===== src/rtl/check_parity.sv =====
// Receive-side parity checker for words read back from RAM.
// Checks odd parity on each stored word, strips the parity bits, flags
// failing words per beat, and keeps sticky status, a saturating error
// counter and a snapshot of the first failing beat for diagnosis.
module check_parity #(
  parameter int WORDS         = 5,
  parameter int BITS_PER_WORD = 9,
  parameter int ERR_CNT_WIDTH = 16
) (
  input  logic                               clk,
  input  logic                               rst_n,
  input  logic [(BITS_PER_WORD+1)*WORDS-1:0] din,
  input  logic                               din_valid,
  input  logic                               clr_err,
  output logic [BITS_PER_WORD*WORDS-1:0]     dout,
  output logic                               dout_valid,
  output logic [WORDS-1:0]                   word_err,
  output logic                               any_err,
  output logic [WORDS-1:0]                   err_sticky,
  output logic [ERR_CNT_WIDTH-1:0]           err_count,
  output logic                               cap_valid,
  output logic [(BITS_PER_WORD+1)*WORDS-1:0] cap_data
);

  localparam int WORD_W = BITS_PER_WORD + 1;
  localparam int BEAT_W = WORD_W * WORDS;
  localparam int DATA_W = BITS_PER_WORD * WORDS;
  localparam int POP_W  = $clog2(WORDS + 1);

  // Stage 1 state
  logic [BEAT_W-1:0]        s1_data_reg;
  logic                     s1_valid_reg;

  // Stage 2 / output state
  logic [DATA_W-1:0]        dout_reg;
  logic                     dout_valid_reg;
  logic [WORDS-1:0]         word_err_reg;

  // Status state
  logic [WORDS-1:0]         err_sticky_reg, err_sticky_next;
  logic [ERR_CNT_WIDTH-1:0] err_count_reg, err_count_next;
  logic                     cap_valid_reg, cap_valid_next;
  logic [BEAT_W-1:0]        cap_data_reg, cap_data_next;

  // Combinational views of the stage-1 beat
  logic [WORDS-1:0]         err_vec;
  logic [WORDS-1:0]         err_hit;
  logic [DATA_W-1:0]        stripped;
  logic [POP_W-1:0]         err_pop;
  logic [ERR_CNT_WIDTH:0]   count_sum;

  // Per-word parity check and parity stripping on the registered beat
  generate
    for (genvar gi = 0; gi < WORDS; gi++) begin : g_word
      // Odd parity: a good word XORs to 1, so XNOR-reduction flags a failure.
      assign err_vec[gi] = ~^s1_data_reg[gi*WORD_W +: WORD_W];
      assign stripped[gi*BITS_PER_WORD +: BITS_PER_WORD] =
        s1_data_reg[gi*WORD_W +: BITS_PER_WORD];
    end
  endgenerate

  // Only a valid beat may raise errors; idle cycles carry stale din.
  assign err_hit = s1_valid_reg ? err_vec : '0;

  // Count failing words in the beat about to leave stage 1
  always_comb begin
    err_pop = '0;
    for (int i = 0; i < WORDS; i++) begin
      err_pop = err_pop + POP_W'(err_hit[i]);
    end
  end

  // Next status: a clear wipes history, but the concurrent beat still lands
  always_comb begin
    err_sticky_next = (clr_err ? '0 : err_sticky_reg) | err_hit;

    // One extra bit of headroom so saturation is detected instead of wrapping.
    count_sum = {1'b0, (clr_err ? '0 : err_count_reg)} + (ERR_CNT_WIDTH+1)'(err_pop);
    err_count_next = count_sum[ERR_CNT_WIDTH] ? '1 : count_sum[ERR_CNT_WIDTH-1:0];

    cap_valid_next = clr_err ? 1'b0 : cap_valid_reg;
    cap_data_next  = clr_err ? '0   : cap_data_reg;
    if ((|err_hit) && !cap_valid_next) begin
      cap_valid_next = 1'b1;
      cap_data_next  = s1_data_reg;
    end
  end

  // Stage 1 data capture; its validity is tracked separately so no reset is needed
  always_ff @(posedge clk) begin
    s1_data_reg <= din;
  end

  // Stage 1 valid, stage 2 outputs and status registers
  always_ff @(posedge clk) begin
    if (!rst_n) begin
      s1_valid_reg   <= 1'b0;
      dout_reg       <= '0;
      dout_valid_reg <= 1'b0;
      word_err_reg   <= '0;
      err_sticky_reg <= '0;
      err_count_reg  <= '0;
      cap_valid_reg  <= 1'b0;
      cap_data_reg   <= '0;
    end else begin
      s1_valid_reg   <= din_valid;
      dout_reg       <= stripped;
      dout_valid_reg <= s1_valid_reg;
      word_err_reg   <= err_hit;
      err_sticky_reg <= err_sticky_next;
      err_count_reg  <= err_count_next;
      cap_valid_reg  <= cap_valid_next;
      cap_data_reg   <= cap_data_next;
    end
  end

  assign dout       = dout_reg;
  assign dout_valid = dout_valid_reg;
  assign word_err   = word_err_reg;
  assign any_err    = dout_valid_reg & (|word_err_reg);
  assign err_sticky = err_sticky_reg;
  assign err_count  = err_count_reg;
  assign cap_valid  = cap_valid_reg;
  assign cap_data   = cap_data_reg;

endmodule

===== config.mk =====
export PLATFORM = asap7
export DESIGN_NAME = check_parity
export DESIGN_NICKNAME = d
export VERILOG_FILES = /design/src/rtl/check_parity.sv
export SDC_FILE = /design/constraint.sdc
export NUM_CORES = 1
export LEC_CHECK = 0
export ABC_AREA = 1
export BUFFER_PORTS_ARGS = -buffer_cell BUFx3_ASAP7_75t_R
export CORE_ASPECT_RATIO = 1.4
export CORE_MARGIN = 1
export CORE_UTILIZATION = 50
export CORNER = BC
export CTS_CLUSTER_DIAMETER = 30
export DETAILED_ROUTE_END_ITERATION = 7
export GPL_ROUTABILITY_DRIVEN = 0
export PLACE_DENSITY = 0.76
export SLEW_MARGIN = 25
export SYNTH_ARGS = -nofsm -noshare
export SYNTH_HDL_FRONTEND = slang
export SYNTH_SLANG_ARGS = --single-unit
export TNS_END_PERCENT = 1

===== constraint.sdc =====
# times in ps, capacitances in fF
create_clock -name clk -period 870 [get_ports clk]
set_input_delay 43.5 -clock clk [delete_from_list [all_inputs] [get_ports clk]]
set_output_delay 43.5 -clock clk [all_outputs]
set_load 1 [all_outputs]

===== asap7_excerpts/config.mk =====
# Some lines of asap7/config.mk
# A value set with ?= is a default, which the design's own settings replace.
export DONT_USE_CELLS          = *x1p*_ASAP7* *xp*_ASAP7*
export DONT_USE_CELLS          += SDF* ICG*
export IO_PLACER_H             ?= M4
export IO_PLACER_V             ?= M5
export MIN_ROUTING_LAYER       ?= M2
export MIN_CLK_ROUTING_LAYER   ?= M4
export MAX_ROUTING_LAYER       ?= M7

===== asap7_excerpts/tech.lef =====
# Some lines of asap7/lef/asap7_tech_1x_201209.lef
LAYER M2
  TYPE ROUTING ;
  DIRECTION HORIZONTAL ;
  WIDTH 0.018 ;
  PITCH 0.045 0.036 ;
END M2
LAYER M3
  TYPE ROUTING ;
  DIRECTION VERTICAL ;
  PITCH 0.036 ;
  WIDTH 0.018 ;
END M3
LAYER M4
  TYPE ROUTING ;
  DIRECTION HORIZONTAL ;
  PITCH 0.048 ;
  WIDTH 0.024 ;
END M4
LAYER M5
  TYPE ROUTING ;
  DIRECTION VERTICAL ;
  PITCH 0.048 ;
  WIDTH 0.024 ;
END M5
LAYER M6
  TYPE ROUTING ;
  DIRECTION HORIZONTAL ;
  PITCH 0.064 ;
  WIDTH 0.032 ;
END M6
LAYER M7
  TYPE ROUTING ;
  DIRECTION VERTICAL ;
  PITCH 0.064 ;
  WIDTH 0.032 ;
  TYPE ROUTING ;
  DIRECTION VERTICAL ;
END M7
# Some lines of asap7/lef/asap7sc7p5t_28_R_1x_220121a.lef
SITE asap7sc7p5t
  CLASS CORE ;
  SIZE 0.054 BY 0.270 ;
END asap7sc7p5t

===== asap7_excerpts/setRC.tcl =====
# Some lines of asap7/setRC.tcl
# Resistance in kohm and capacitance in fF, per um of wire. Final timing uses extracted values instead.
set_layer_rc -layer M2 -resistance 4.62311E-02 -capacitance 1.84542E-01
set_layer_rc -layer M3 -resistance 3.63251E-02 -capacitance 1.53955E-01
set_layer_rc -layer M4 -resistance 2.03083E-02 -capacitance 1.89434E-01
set_layer_rc -layer M5 -resistance 1.93005E-02 -capacitance 1.71593E-01
set_layer_rc -layer M6 -resistance 1.18619E-02 -capacitance 1.76146E-01
set_layer_rc -layer M7 -resistance 1.25311E-02 -capacitance 1.47030E-01
set_wire_rc -signal -resistance 3.23151E-02 -capacitance 1.73323E-01
set_wire_rc -clock -resistance 5.13971E-02 -capacitance 1.44549E-01

===== asap7_excerpts/cells.lib =====
/* Excerpt of the cell library that the flow read, with its values unchanged. Cells: for some kinds
   of gate, the type with the most instances after synthesis (run 1). It also covers part of the
   worst setup path after layout (run 1). Some of that path's arcs have their delay table, in full.
   Further tables are examples, with their first few index points only. Units and nominal
   conditions, the same in each file, are given once. Everything else is left out. */
/* asap7/lib/NLDM/asap7sc7p5t_INVBUF_RVT_FF_nldm_220122.lib.gz */
library (asap7sc7p5t_INVBUF_RVT_FF_nldm_211120) {
  delay_model : table_lookup;
  capacitive_load_unit (1,ff);
  leakage_power_unit : "1pW";
  time_unit : "1ps";
  voltage_unit : "1V";
  nom_temperature : 0;
  nom_voltage : 0.77;
  operating_conditions (PVT_0P77V_0C) {
    process : 1;
    temperature : 0;
    voltage : 0.77;
  }
  lu_table_template (delay_template_7x7_x1) {
    variable_1 : input_net_transition;
    variable_2 : total_output_net_capacitance;
  }
  cell (INVx1_ASAP7_75t_R) {
    area : 0.04374;
    leakage_power () {
      value : 32.6162;
    }
    pin (Y) {
      direction : output;
      function : "!A";
      timing () {
        related_pin : "A";
        timing_sense : negative_unate;
        timing_type : combinational;
        cell_fall (delay_template_7x7_x1) {
          index_1 ("5, 10, 20, 40, 80, 160, 320");
          index_2 ("0.72, 1.44, 2.88, 5.76, 11.52, 23.04, 46.08");
          values ( \
            "4.69356, 6.37879, 9.72935, 16.3992, 29.7051, 56.2699, 109.458", \
            "5.91043, 7.93671, 11.3697, 17.9746, 31.2557, 57.8164, 110.967", \
            "7.4414, 10.1602, 14.3589, 21.2492, 34.4354, 61.0358, 114.182", \
            "9.35102, 13.0167, 18.6943, 27.2499, 40.9069, 67.4718, 120.526", \
            "11.6061, 16.525, 24.021, 35.6269, 53.035, 80.1167, 133.667", \
            "14.0438, 20.6049, 30.6629, 45.8437, 69.4384, 104.651, 159.314", \
            "15.9662, 24.7547, 38.2493, 58.9832, 90.5531, 137.12, 207.424" \
          );
        }
      }
    }
    pin (A) {
      direction : input;
      capacitance : 0.683716;
    }
  }
}
/* asap7/lib/NLDM/asap7sc7p5t_SIMPLE_RVT_FF_nldm_211120.lib.gz */
library (asap7sc7p5t_SIMPLE_RVT_FF_nldm_250407) {
  cell (NOR2x1_ASAP7_75t_R) {
    area : 0.08748;
    cell_leakage_power : 45.8729;
    leakage_power () {
      value : 45.8729;
    }
    pin (Y) {
      direction : output;
      function : "(!A * !B)";
    }
    pin (A) {
      direction : input;
      capacitance : 1.08944;
    }
    pin (B) {
      direction : input;
      capacitance : 1.10419;
    }
  }
}
/* asap7/lib/NLDM/asap7sc7p5t_SEQ_RVT_FF_nldm_220123.lib */
library (asap7sc7p5t_SEQ_RVT_FF_nldm_220123) {
  lu_table_template (delay_template_7x7) {
    variable_1 : input_net_transition;
    variable_2 : total_output_net_capacitance;
  }
  power_lut_template (passive_power_template_7x1) {
    variable_1 : input_transition_time;
  }
  cell (DFFHQNx1_ASAP7_75t_R) {
    area : 0.2916;
    leakage_power () {
      value : 150.698;
    }
    pin (QN) {
      direction : output;
      function : "IQN";
      timing () {
        related_pin : "CLK";
        timing_sense : non_unate;
        timing_type : rising_edge;
        cell_rise (delay_template_7x7) {
          index_1 ("5, 10, 20, 40, 80, 160, 320");
          index_2 ("0.72, 1.44, 2.88, 5.76, 11.52, 23.04, 46.08");
          values ( \
            "33.7549, 37.0862, 42.5329, 51.6495, 67.6078, 98.0141, 158.312", \
            "35.3278, 38.6193, 44.0722, 53.2093, 69.1807, 99.5755, 159.863", \
            "37.8917, 41.225, 46.6707, 55.7888, 71.7458, 102.15, 162.447", \
            "41.5975, 44.9369, 50.3807, 59.4977, 75.4545, 105.863, 166.15", \
            "46.4214, 49.7606, 55.2055, 64.3239, 80.2705, 110.691, 170.977", \
            "52.6827, 56.0193, 61.4665, 70.5944, 86.5556, 116.977, 177.287", \
            "60.1412, 63.481, 68.9239, 78.0464, 94.0076, 124.42, 184.711" \
          );
        }
      }
    }
    pin (CLK) {
      direction : input;
      capacitance : 0.52201;
      internal_power () {
        when : "(!D * !QN)";
        fall_power (passive_power_template_7x1) {
          index_1 ("5, 10, 20");
          values ( \
            "0.729938, 0.724046, 0.718802" \
          );
        }
      }
    }
    pin (D) {
      direction : input;
      capacitance : 0.62135;
    }
    ff (IQN,IQNN) {
      clocked_on : "CLK";
      next_state : "!D";
    }
  }
}

; ---- Cells and area after synthesis (run 1), for the excerpt's cell types
[synth_cells_by_type]
columns = lib_cell, n, area_um2
row1 = DFFHQNx1, 174, 50.738
row2 = INVx1, 146, 6.386
row3 = NOR2x1, 133, 11.635
row4 = other types (23), 267, 29.904
row5 = all cells, 720, 98.663

; ---- Cell delays on the worst setup path of the routed design (run 1)
; With extracted wires. A load is pins plus wire; the timer also models wire resistance, so a delay can differ from the table's value at that load.
[layout_path_start]
path_kind = reg-to-reg
launch_clock_arrival_ps = 61.6
[layout_path_arcs]
columns = lib_cell, pins, edge_in_out, input_wire_delay_ps, input_slew_ps, load_fF, cell_delay_ps
row1 = DFFHQNx1, CLK->QN, rise->rise, 0.0, 12.6, 2.35, 42.6
row2 = XOR2x2, B->Y, rise->rise, 0.2, 23.1, 1.12, 28.4
row3 = XOR2x2, B->Y, rise->rise, 0.1, 8.1, 1.14, 24.2
row4 = XOR2x2, A->Y, rise->rise, 0.1, 8.0, 0.96, 23.5
row5 = XOR2x2, A->Y, rise->rise, 0.1, 7.5, 4.49, 28.8
row6 = NOR2x1, B->Y, rise->fall, 1.2, 19.3, 2.44, 14.0
row7 = FAx1, B->CON, fall->rise, 0.2, 28.3, 0.75, 21.6
row8 = FAx1, CON->SN, rise->fall, 0.0, 27.9, 0.72, 12.1
row9 = INVx1, A->Y, fall->rise, 0.1, 21.4, 1.78, 12.8
row10 = FAx1, CI->SN, rise->fall, 0.2, 16.2, 3.48, 63.7
row11 = NOR2x1, A->Y, fall->rise, 0.3, 72.0, 0.78, 14.1
row12 = INVx1, A->Y, rise->fall, 0.1, 16.4, 1.75, 10.1
row13 = FAx1, CI->CON, fall->rise, 0.1, 12.8, 1.97, 22.4
row14 = AO21x1, A2->Y, rise->rise, 0.1, 41.8, 2.77, 24.8
row15 = AND3x1, A->Y, rise->rise, 0.3, 20.5, 5.37, 33.4
row16 = AND3x1, A->Y, rise->rise, 1.0, 37.6, 11.67, 52.7
row17 = INVx1, A->Y, rise->fall, 2.4, 76.8, 2.65, 22.4
row18 = AOI21x1, A1->Y, fall->rise, 0.1, 29.4, 0.68, 10.4
[layout_capture]
arrival_time_ps = 530.3
required_ps = 920.2
slack_ps = 389.9

==> summary.md, run 1 <==
| Metric | Value |
|---|---|
| Post-route clock period utilization | 0.552 |
| CP Data Required Time | 920 ps |
| Most used cell, CP | XOR2x2 |
| Synth async-reset ratio | 0 |
| Gr ovfl total | 0 |
| Routed wl M3 | 975 um |
| Ys flop type | DFFHQNx1 |
| Largest net degree at the start of global routing | 54 |
| Leading cell type by number of instances after synthesis | DFFHQNx1 |
| Rows | 61 |
| Clk slew on worst S/H paths | 13 ps |
| Worst Setup End Kind | flop |
| DRC Markers | 0 |
| H-tree lvl count | 4 |
| DRT Pass-1 Iters | 4 |
| Post-synthesis register bit count | 174 |
| DIE WIDTH | 13.9 um |
| Layout cell share with drive strength beyond 1 | 0.424 |
| IO Count | 178 |
| CTS Buffer Depth | 2 |
| Final core utilization | 0.667 |
| Hold Violations, Final | 0 |
| Hold Crit Depth | 3 |
| Post-DR vias/cell | 5.50 |
| WS Path Type | reg2reg |
| Endpoints failing setup | 0 |
| Clock latency on the worst-skew pair | 63 ps |
| Vias | 6250 |
| Pwr dens | 6310 mW/mm^2 |
| Initial Util | 0.507 |
| Total of max-cap violations | 0 |
| DRT iter0 DRCs | 83 |
| CP Cell Sequence | XOR2x2 > XOR2x2 > XOR2x2 > XOR2x2 > NOR2x1 > FAx1 > INVx1 > FAx1 > NOR2x1 > INVx1 > FAx1 > AO21x1 > AND3x1 > AND3x1 > INVx1 > AOI21x1 |
| Arrival time of the worst setup path | 530 ps |
| Core area | 195 um^2 |
| Ant. Diodes | 0 |
| Number of global-route vias before repair | 6343 |
| Area leader, netlist | DFFHQNx1 |
| Num CTS Buffers | 17 |
| RSZ-0062 raised after global routing | no |
| Area delta synth->final | 31.6% |
| Worst R2R Path Depth | 16 |
| M2 wire length | 639 um |
| Outcome | completed |
| DR WL/cell | 1.64 um |
| DRT antenna net count | 0 |
| CTS tree | done |
| Register area share after synthesis | 0.514 |
| Share of the synthesized area in the top cell type | 0.514 |
| Post_cts resized | 0 |
| Post-synthesis cell area | 98.7 um^2 |
| Die ar. | 258 um^2 |
| CP peak stage delay | 64 ps |
| Top post-synthesis cells by count | DFFHQNx1, INVx1, NOR2x1, NAND2x1, XOR2x2 |
| FF-to-FF setup slack | 390 ps |
| Post-layout minimum cycle time | 480 ps |
| CP Launch Type | flop |
| Placed wire-length estimate | 1.38 mm |
| Clk sink count | 174 |
| M4 WL | 132 um |
| Mapped Nets | 777 |
| Worst-path maximum fanout | 13 |
| Total wire length | 1.86 mm |
| Hold Path Origin | din[9] |
| Worst reg2reg path startpoint | s1_data_reg[26] |
| Die H | 18.6 um |
| Average cell area after synthesis | 0.137 um^2 |
| Max-slew violations | 0 |
| Total track usage | 0.0887 |
| Worst rel slew slack | 0.357 |
| Ranking of synthesized cells by area | DFFHQNx1, NOR2x1, XOR2x2, INVx1, NAND2x1 |
| Worst-Margin Slew | 206 ps |
| Leak | 82.5 nW |
| HP Class | in2reg |
| Syn Inst Count | 720 |
| Total power | 820 uW |
| Slowest-stage cell, CP | FAx1 |
| Syn. warnings | 1 |
| Worst Clk Skew | 4.95 ps |
| FMAX | 2080 MHz |
| FF-to-FF End | err_count[5] |
| Yosys cell types | 26 |
| Peak supply drop | 1.84 mV |
| Global-route wire length before repair | 2.92 mm |
| CTS root buf | BUFx4 |
| Number of I/O port buffers | 177 |
| Worst-case hold path end point | s1_data_reg[9] |
| Final nets | 1060 |
| Setup TNS | 0 ps |
through the flow:
stage | setup slack, ps | cell area, um^2 | instances | hold slack (ps)
floorplan | 431 | 98.7 | 720 | 34.3
global placement | 395 | 116 | 994 | 36.0
detailed placement | 389 | 117 | 997 | 37.1
CTS | 388 | 129 | 1128 | 1.12
global route | 371 | 130 | 1136 | -0.156
finish | 390 | 130 | 1136 | 3.33
layout by cell type, fill, tap and decap left out, types with 4 or more instances in the layout:
cell type  Yosys  routed
OR2x2          7       7
AO21x2        20      20
XNOR2x2       10      10
AOI21x1       18      18
BUFx10         0      16
BUFx3          6     178
AND3x1         9       9
BUFx2         19     112
NAND3x1        9       9
OAI21x1       10      10
INVx1        146     145
XOR2x2        44      44
INVx5          0       5
DFFHQNx1     174     174
NOR2x1       133     132
NAND2x1       51      51
OA21x2        21      21
AND2x2         4       4
AO21x1        23      23
area by class of cell:
type,count,area (um^2)
Fill cell,920,64.9
Sequential cell,174,50.7
Multi-Input combinational cell,372,39.5
Timing Repair Buffer,290,24.4
Inverter,148,6.52
Clock buffer,24,4.61
Tap cell,122,3.56
Clock inverter,6,0.583
where the power goes:
group          internal, mW  switching [mW]  total, mW
clock                 0.151           0.114      0.265
combinational         0.103          0.0987      0.202
sequential            0.339          0.0144      0.353
worst max-delay path by stage:
| stage | start | endpoint | slack, ps | cells after the start |
|---|---|---|---|---|
| after floorplan | s1_data_reg[26] | err_count[1] | 431 | 16 |
| after global placement | s1_data_reg[26] | err_count[1] | 395 | 15 |
| after detailed placement | s1_data_reg[26] | err_count[13] | 389 | 16 |
| after CTS | s1_data_reg[26] | err_count[13] | 388 | 16 |
| after global routing | s1_data_reg[6] | err_count[5] | 371 | 16 |
| final | s1_data_reg[26] | err_count[5] | 390 | 16 |
kinds of logic after synthesis:
kind of cell / Yosys count / synth area share
AO/OA/AOI/OAI: 93 / 0.0974
XOR/XNOR: 56 / 0.0913
buffers and inverters: 174 / 0.0864
AND/OR/NAND/NOR: 220 / 0.204
adder cells (fa/ha/maj): 3 / 0.00621
flip-flops: 174 / 0.514
what timing repair did:
item,in CTS,in global routing
hold buffers,101,8
setup buffers,0,0
setup endpoints to repair,0,0
hold endpoints to repair,51,8
per-layer routing:
| layer | GRT usage | share of wire |
|---|---|---|
| M5 | 0.0380 | 0.059 |
| M6 | 0 | 0 |
| M4 | 0.0353 | 0.071 |
| M7 | 0 | 0 |
| M3 | 0.199 | 0.52 |
| M2 | 0.160 | 0.34 |
critical path, delay by kind of cell (launching register included):
kind	cells	cell delay [ps]
adder cells (fa/ha/maj)	3	120
AND/OR/NAND/NOR	4	114
XOR/XNOR	4	105
buffers and inverters	3	45
flip-flops	1	43
AO/OA/AOI/OAI	2	35
Note: power is estimated with default switching activity, not from simulation.
==> inputs of run 2 (changes only) <==
- ABC_AREA: 1 -> 0
- clock period: 870 -> 460 ps (I/O delays scaled with it)
==> run 2 against run 1 <==
Compared with the run above: synthesized cell count fell by 18%; largest cell class unchanged; final cell count fell by 1.4%; maximum frequency rose by 5.4%; flip-flop and latch count did not move; sequential power rose by 86%; register-to-register slack got worse by 390 ps; wire length rose by 11%.
==> summary.md, run 2 <==
| Metric | Value |
|---|---|
| Outcome | completed (unchanged) |
| Clk sink count | 174 (unchanged) |
| Area delta synth->final | 45.2% (was 31.6%) |
| DRT iter0 DRCs | 82 (was 83) |
| Commonest non-fill, non-tap cell in the layout | BUFx2 (was BUFx3) |
| Setup TNS | 0 ps (unchanged) |
| Share of the synthesized area in the top cell type | 0.563 (was 0.514) |
| Pwr dens | 11500 mW/mm^2 (was 6310 mW/mm^2) |
| Placed Cells | 882 (was 997) |
| Max-slew violations | 0 (unchanged) |
| Leading cell type by number of instances after synthesis | DFFHQNx1 (unchanged) |
| Hold Path Origin | rst_n (was din[9]) |
| Register area share after synthesis | 0.563 (was 0.514) |
| Die H | 17.9 um (was 18.6 um) |
| Ranking of synthesized cells by area | DFFHQNx1, OAI22x1, XNOR2x2, INVx1, NOR2x1 (was DFFHQNx1, NOR2x1, XOR2x2, INVx1, NAND2x1) |
| Worst reg2reg path startpoint | s1_data_reg[22] (was s1_data_reg[26]) |
| Initial Util | 0.510 (was 0.507) |
| CTS tree | done (unchanged) |
| Post-route clock period utilization | 0.990 (was 0.552) |
| Post-synthesis register bit count | 174 (unchanged) |
| Syn. warnings | 1 (unchanged) |
| Total track usage | 0.104 (was 0.0887) |
| Post-layout minimum cycle time | 456 ps (was 480 ps) |
| Yosys cell types | 34 (was 26) |
| Number of I/O port buffers | 177 (unchanged) |
| Worst rel slew slack | 0.490 (was 0.357) |
| Ys flop type | DFFHQNx1 (unchanged) |
| Vias | 6502 (was 6250) |
| Worst R2R Path Depth | 17 (was 16) |
| Total of max-cap violations | 0 (unchanged) |
| Fin Hold WS | 2.06 ps (was 3.33 ps) |
| Global-route wire length before repair | 3.19 mm (was 2.92 mm) |
| CP Launch Point | s1_data_reg[22] (was s1_data_reg[26]) |
| WS Path Type | reg2reg (unchanged) |
| HP Class | in2reg (unchanged) |
| Top post-synthesis cells by count | DFFHQNx1, INVx1, NOR2x1, OAI22x1, XNOR2x2 (was DFFHQNx1, INVx1, NOR2x1, NAND2x1, XOR2x2) |
| Post-DR vias/cell | 5.81 (was 5.50) |
| Final nets | 1048 (was 1060) |
| Die ar. | 239 um^2 (was 258 um^2) |
| Post_cts resized | 0 (unchanged) |
| DRT antenna net count | 0 (unchanged) |
| DR WL/cell | 1.84 um (was 1.64 um) |
| Num CTS Buffers | 17 (unchanged) |
| RSZ-0062 raised after global routing | yes (was no) |
| Non-Filler Instances | 1120 (was 1136) |
| Arrival time of the worst setup path | 514 ps (was 530 ps) |
| Worst Setup End Kind | flop (unchanged) |
| Mapped Nets | 644 (was 777) |
| Ant. Diodes | 0 (unchanged) |
| Design area | 131 um^2 (was 130 um^2) |
| Hold Violations, Final | 0 (unchanged) |
| Total wire length | 2.06 mm (was 1.86 mm) |
| Syn Inst Count | 587 (was 720) |
| CP Data Required Time | 519 ps (was 920 ps) |
| Clock latency on the worst-skew pair | 64 ps (was 63 ps) |
| Commonest non-fill, non-tap cells in the layout | BUFx2, BUFx3, DFFHQNx1 (was BUFx3, DFFHQNx1, INVx1) |
| Endpoints failing setup | 0 (unchanged) |
| Average cell area after synthesis | 0.154 um^2 (was 0.137 um^2) |
| Synth async-reset ratio | 0 (unchanged) |
| Worst-path maximum fanout | 3 (was 13) |
| CTS Buffer Depth | 2 (unchanged) |
| Post-synthesis cell area | 90.1 um^2 (was 98.7 um^2) |
| Placed wire-length estimate | 1.32 mm (was 1.38 mm) |
| Fillers | 704 (was 920) |
| H-tree lvl count | 4 (unchanged) |
| CTS root buf | BUFx4 (unchanged) |
| Number of global-route vias before repair | 6637 (was 6343) |
| Worst-Margin Slew | 163 ps (was 206 ps) |
| Core area | 177 um^2 (was 195 um^2) |
| Largest net degree at the start of global routing | 46 (was 54) |
| Worst Clk Skew | 5.57 ps (was 4.95 ps) |
| Hold Crit Depth | 3 (unchanged) |
| Leak | 80.4 nW (was 82.5 nW) |
| DRC Markers | 0 (unchanged) |
| Cell area after placement | 109 um^2 (was 117 um^2) |
| Rows | 58 (was 61) |
| Area leader, netlist | DFFHQNx1 (unchanged) |
| DIE WIDTH | 13.3 um (was 13.9 um) |
| DRT Pass-1 Iters | 4 (unchanged) |
| Layout cell share with drive strength beyond 1 | 0.525 (was 0.424) |
| CP Launch Type | flop (unchanged) |
| FMAX | 2200 MHz (was 2080 MHz) |
| Peak supply drop | 7.97 mV (was 1.84 mV) |
| Clk slew on worst S/H paths | 15 ps (was 13 ps) |
| Gr ovfl total | 0 (unchanged) |
| IO Count | 178 (unchanged) |
-- run 2: cell count changes in the layout (fill, tap and decap cells not counted), sizes merged, moves of 14 or more --
cell	delta
NOR2	-69
INV	-14
XOR2	-42
BUF	+113
AO21	-40
OAI22	+53
XNOR2	+39
NAND2	-46
AOI21	-17
-- run 2: where the power goes --
part,switching (mW),total (mW),internal [mW]
registers,0.0350,0.656,0.621
clock network,0.260,0.523,0.263
logic,0.141,0.324,0.183
-- run 2: cell families after synthesis --
group / after synthesis / share of synthesized area
AOI/OAI and AO/OA: 88 / 0.133
xor gates and xnor gates: 53 / 0.0953
adders and majority gates: 4 / 0.00825
buffers and inverters: 156 / 0.0885
DFF: 174 / 0.563
and+or+nand+nor: 112 / 0.112
-- run 2: final timing paths --
path	slack, ps	to
hold / removal	2	err_count[5]
setup reg to reg	4	err_count[14]
setup / recovery	4	err_count[14]
hold reg to reg	36	cap_data[49]
-- run 2: layout make-up --
cell class              instances  area, um^2  area share
clock buffers                  18        3.81      0.0291
clock inverters                14        2.80      0.0214
inverters                     132        5.79      0.0442
multi-input cells             257        31.4       0.240
flip-flops and latches        174        50.7       0.388
well taps                     116        3.38      0.0258
repair buffers                409        33.0       0.252
-- run 2: worst max-delay path, cell delays in order, from the launching register on --
cell and delay (ps):
DFFHQNx1 42, XNOR2x2 29, XNOR2x1 16, XNOR2x2 22, XNOR2x2 27, NOR2x1 12, FAx1 37, INVx1 13
FAx1 49, OR3x1 31, FAx1 18, INVx1 13, MAJx2 22, OR2x2 20, OR4x1 28, OR2x2 19
OR5x1 25, OA211x2 27
-- run 2: layer usage --
metal | wire length [um] | track usage
M4 | 185 | 0.0399
M6 | 0 | 0
M5 | 94 | 0.0359
M7 | 0 | 0
M2 | 660 | 0.195
M3 | 1120 | 0.235
-- run 2: what timing repair did --
item                                    in CTS  in global routing
hold endpoints to repair                    65                 10
endpoints found under the setup margin       0                  5
hold buffers                               184                 20
setup buffers                                0                  2
-- run 2: metrics by stage --
stage               setup WS [ps]  total power, mW   util
floorplan                   -34.6            0.853      -
CTS                          2.13             1.49  0.731
global placement             7.52            0.947  0.618
detailed placement          0.793            0.952  0.618
finish                       4.45             1.50  0.741
global route                -10.6             1.54  0.741
==> inputs of run 3 (changes only) <==
- CORE_MARGIN: 1 -> 3
- SLEW_MARGIN: 25 -> 10
==> run 3 against run 2 <==
Compared with the run above: sequential share of layout area decreased by 0.073 points; maximum frequency grew 1.9%; first-iteration DRC count up 51%; setup slack better by 8.6 ps; clock skew shrank 0.83 ps; register-to-register slack improved by 9 ps; die area grew 59%; count of clock-buffer cells in the layout is 4 higher; worst hold slack better by 1.5 ps; largest cell class unchanged; largest power group unchanged.
==> summary.md, run 3 (synthesis gave the netlist of run 2 again) <==
| Metric | Value |
|---|---|
| Endpoints failing setup | 0 (unchanged) |
| WP buf/inv | 2 (unchanged) |
| Worst-case hold path end point | err_count[10] (was err_count[5]) |
| CP Data Required Time | 519 ps (about the same) |
| Rows | 57 (was 58) |
| CP Launch Type | flop (unchanged) |
| DRT iter0 DRCs | 124 (was 82) |
| DRT antenna net count | 0 (unchanged) |
| H-tree lvl count | 4 (unchanged) |
| Vias | 6461 (was 6502) |
| Ant. Diodes | 0 (unchanged) |
| Final nets | 1046 (was 1048) |
| DR WL/cell | 2.14 um (was 1.84 um) |
| Num CTS Buffers | 17 (unchanged) |
| Worst-Margin Slew | 143 ps (was 163 ps) |
| Layout cell share with drive strength beyond 1 | 0.526 (was 0.525) |
| Post-DR vias/cell | 5.79 (was 5.81) |
| Initial Util | 0.519 (was 0.510) |
| Worst reg2reg path startpoint | s1_data_reg[21] (was s1_data_reg[22]) |
| Number of I/O port buffers | 177 (unchanged) |
| Max-slew violations | 0 (unchanged) |
| Cell area after placement | 109 um^2 (about the same) |
| Worst rel slew slack | 0.553 (was 0.490) |
| DRT Pass-1 Iters | 4 (unchanged) |
| Leak | 80.7 nW (was 80.4 nW) |
| Outcome | completed (unchanged) |
| Hold Path Origin | rst_n (unchanged) |
| Number of global-route vias before repair | 6544 (was 6637) |
| Area delta synth->final | 45.5% (was 45.2%) |
| DRC Markers | 0 (unchanged) |
| Worst-path maximum fanout | 4 (was 3) |
| Commonest non-fill, non-tap cells in the layout | BUFx2, BUFx3, DFFHQNx1 (unchanged) |
| Worst Clk Skew | 4.75 ps (was 5.57 ps) |
| Post-layout minimum cycle time | 447 ps (was 456 ps) |
| CP peak stage delay | 47 ps (was 49 ps) |
| Commonest non-fill, non-tap cell in the layout | BUFx2 (unchanged) |
| Core area | 174 um^2 (was 177 um^2) |
| Total track usage | 0.0746 (was 0.104) |
| CTS tree | done (unchanged) |
| Design area | 131 um^2 (about the same) |
| IO Count | 178 (unchanged) |
| Clk slew on worst S/H paths | 14 ps (was 15 ps) |
| FF-to-FF End | err_count[14] (unchanged) |
| Fin Hold WS | 3.54 ps (was 2.06 ps) |
| Clock latency on the worst-skew pair | 64 ps (about the same) |
| HP Class | in2reg (unchanged) |
| WS Path Type | reg2reg (unchanged) |
| CTS root buf | BUFx4 (unchanged) |
| Total wire length | 2.39 mm (was 2.06 mm) |
| Placed wire-length estimate | 1.64 mm (was 1.32 mm) |
| Hold Crit Depth | 3 (unchanged) |
| Total power | 1.55 mW (was 1.50 mW) |
| Post-route clock period utilization | 0.972 (was 0.990) |
| Peak supply drop | 6.04 mV (was 7.97 mV) |
| Clk sink count | 174 (unchanged) |
| Largest net degree at the start of global routing | 46 (unchanged) |
| Arrival time of the worst setup path | 506 ps (was 514 ps) |
| DIE WIDTH | 17.3 um (was 13.3 um) |
| CTS Buffer Depth | 2 (unchanged) |
| Die H | 21.9 um (was 17.9 um) |
| Worst R2R Path Depth | 17 (unchanged) |
| Die ar. | 380 um^2 (was 239 um^2) |
| Global-route wire length before repair | 3.55 mm (was 3.19 mm) |
| RSZ-0062 raised after global routing | yes (unchanged) |
| CP Cell Sequence | XNOR2x2 > XNOR2x1 > XNOR2x2 > XNOR2x2 > NOR2x2 > FAx1 > INVx1 > FAx1 > OR3x1 > FAx1 > INVx1 > MAJx2 > OR2x2 > OR4x1 > OR2x2 > OR5x1 > OA211x2 (was XNOR2x2 > XNOR2x1 > XNOR2x2 > XNOR2x2 > NOR2x1 > FAx1 > INVx1 > FAx1 > OR3x1 > FAx1 > INVx1 > MAJx2 > OR2x2 > OR4x1 > OR2x2 > OR5x1 > OA211x2) |
| CP top delay family | simple AND/OR/NAND/NOR gates (unchanged) |
| Slowest-stage cell, CP | FAx1 (unchanged) |
| Worst Setup End Kind | flop (unchanged) |
| FMAX | 2240 MHz (was 2200 MHz) |
| Gr ovfl total | 0 (unchanged) |
| Pwr dens | 11800 mW/mm^2 (was 11500 mW/mm^2) |
| Hold Violations, Final | 0 (unchanged) |
| Total of max-cap violations | 0 (unchanged) |
| FF-to-FF setup slack | 13 ps (was 4 ps) |
-- run 3: worst reg2reg max path, stage by stage, from the launching register on --
cell and delay, ps:
DFFHQNx1 42, XNOR2x2 29, XNOR2x1 16, XNOR2x2 22, XNOR2x2 28, NOR2x2 10, FAx1 29, INVx1 12
FAx1 47, OR3x1 31, FAx1 18, INVx1 13, MAJx2 23, OR2x2 21, OR4x1 31, OR2x2 19
OR5x1 25, OA211x2 28
-- run 3: per-layer routing --
layer	vias to the layer above	global-route usage	routed length (um)
M3	393	0.159	1190
M7	-	0	0
M6	0	0	0
M5	4	0.0317	156
M2	3331	0.118	694
M1	2609	-	-
M4	124	0.0571	342
-- run 3: worst max path at each step --
| stage | from | to | slack [ps] | depth (start not counted) |
|---|---|---|---|---|
| after global placement | s1_data_reg[0] | err_count[5] | 10 | 17 |
| after global routing | s1_data_reg[21] | err_count[14] | -4 | 17 |
| after detailed placement | s1_data_reg[2] | err_count[14] | 4 | 17 |
| final | s1_data_reg[21] | err_count[14] | 13 | 17 |
| after floorplan | s1_data_reg[2] | err_count[14] | -35 | 17 |
| after CTS | s1_data_reg[23] | err_count[14] | 7 | 17 |
-- run 3: metrics by stage --
step           setup TNS [ps]  setup slack [ps]  std cells  utilization
3_5_place_dp                0              4.41        875        0.626
5_1_grt                 -4.15             -4.15       1116        0.755
3_3_place_gp                0              9.72        875        0.626
6_report                    0              13.0       1116        0.755
2_1_floorplan            -241             -34.6        587            -
4_1_cts                     0              7.48       1090        0.743
-- run 3: layout make-up --
| type | count | area, um^2 |
|---|---|---|
| repair buffers | 407 | 32.7 |
| inverters | 132 | 5.79 |
| multi-input cells | 257 | 31.5 |
| well taps | 114 | 3.32 |
| clock buffers | 22 | 4.94 |
| clock inverters | 10 | 2.20 |
| fillers | 703 | 42.5 |
| flip-flops and latches | 174 | 50.7 |
-- run 3: report_power, final --
part	switching (mW)	total, mW	internal, mW	leakage (nW)
sequential	0.0352	0.657	0.622	27.6
combinational	0.141	0.319	0.178	47.2
clock	0.248	0.575	0.327	5.81
total	0.425	1.55	1.13	80.7
-- run 3: what timing repair did --
item,4_1_cts,5_1_grt
setup buffers,0,4
endpoints found under the setup margin,0,12
hold buffers,183,22
gates resized for setup,0,2
hold endpoints to repair,65,11
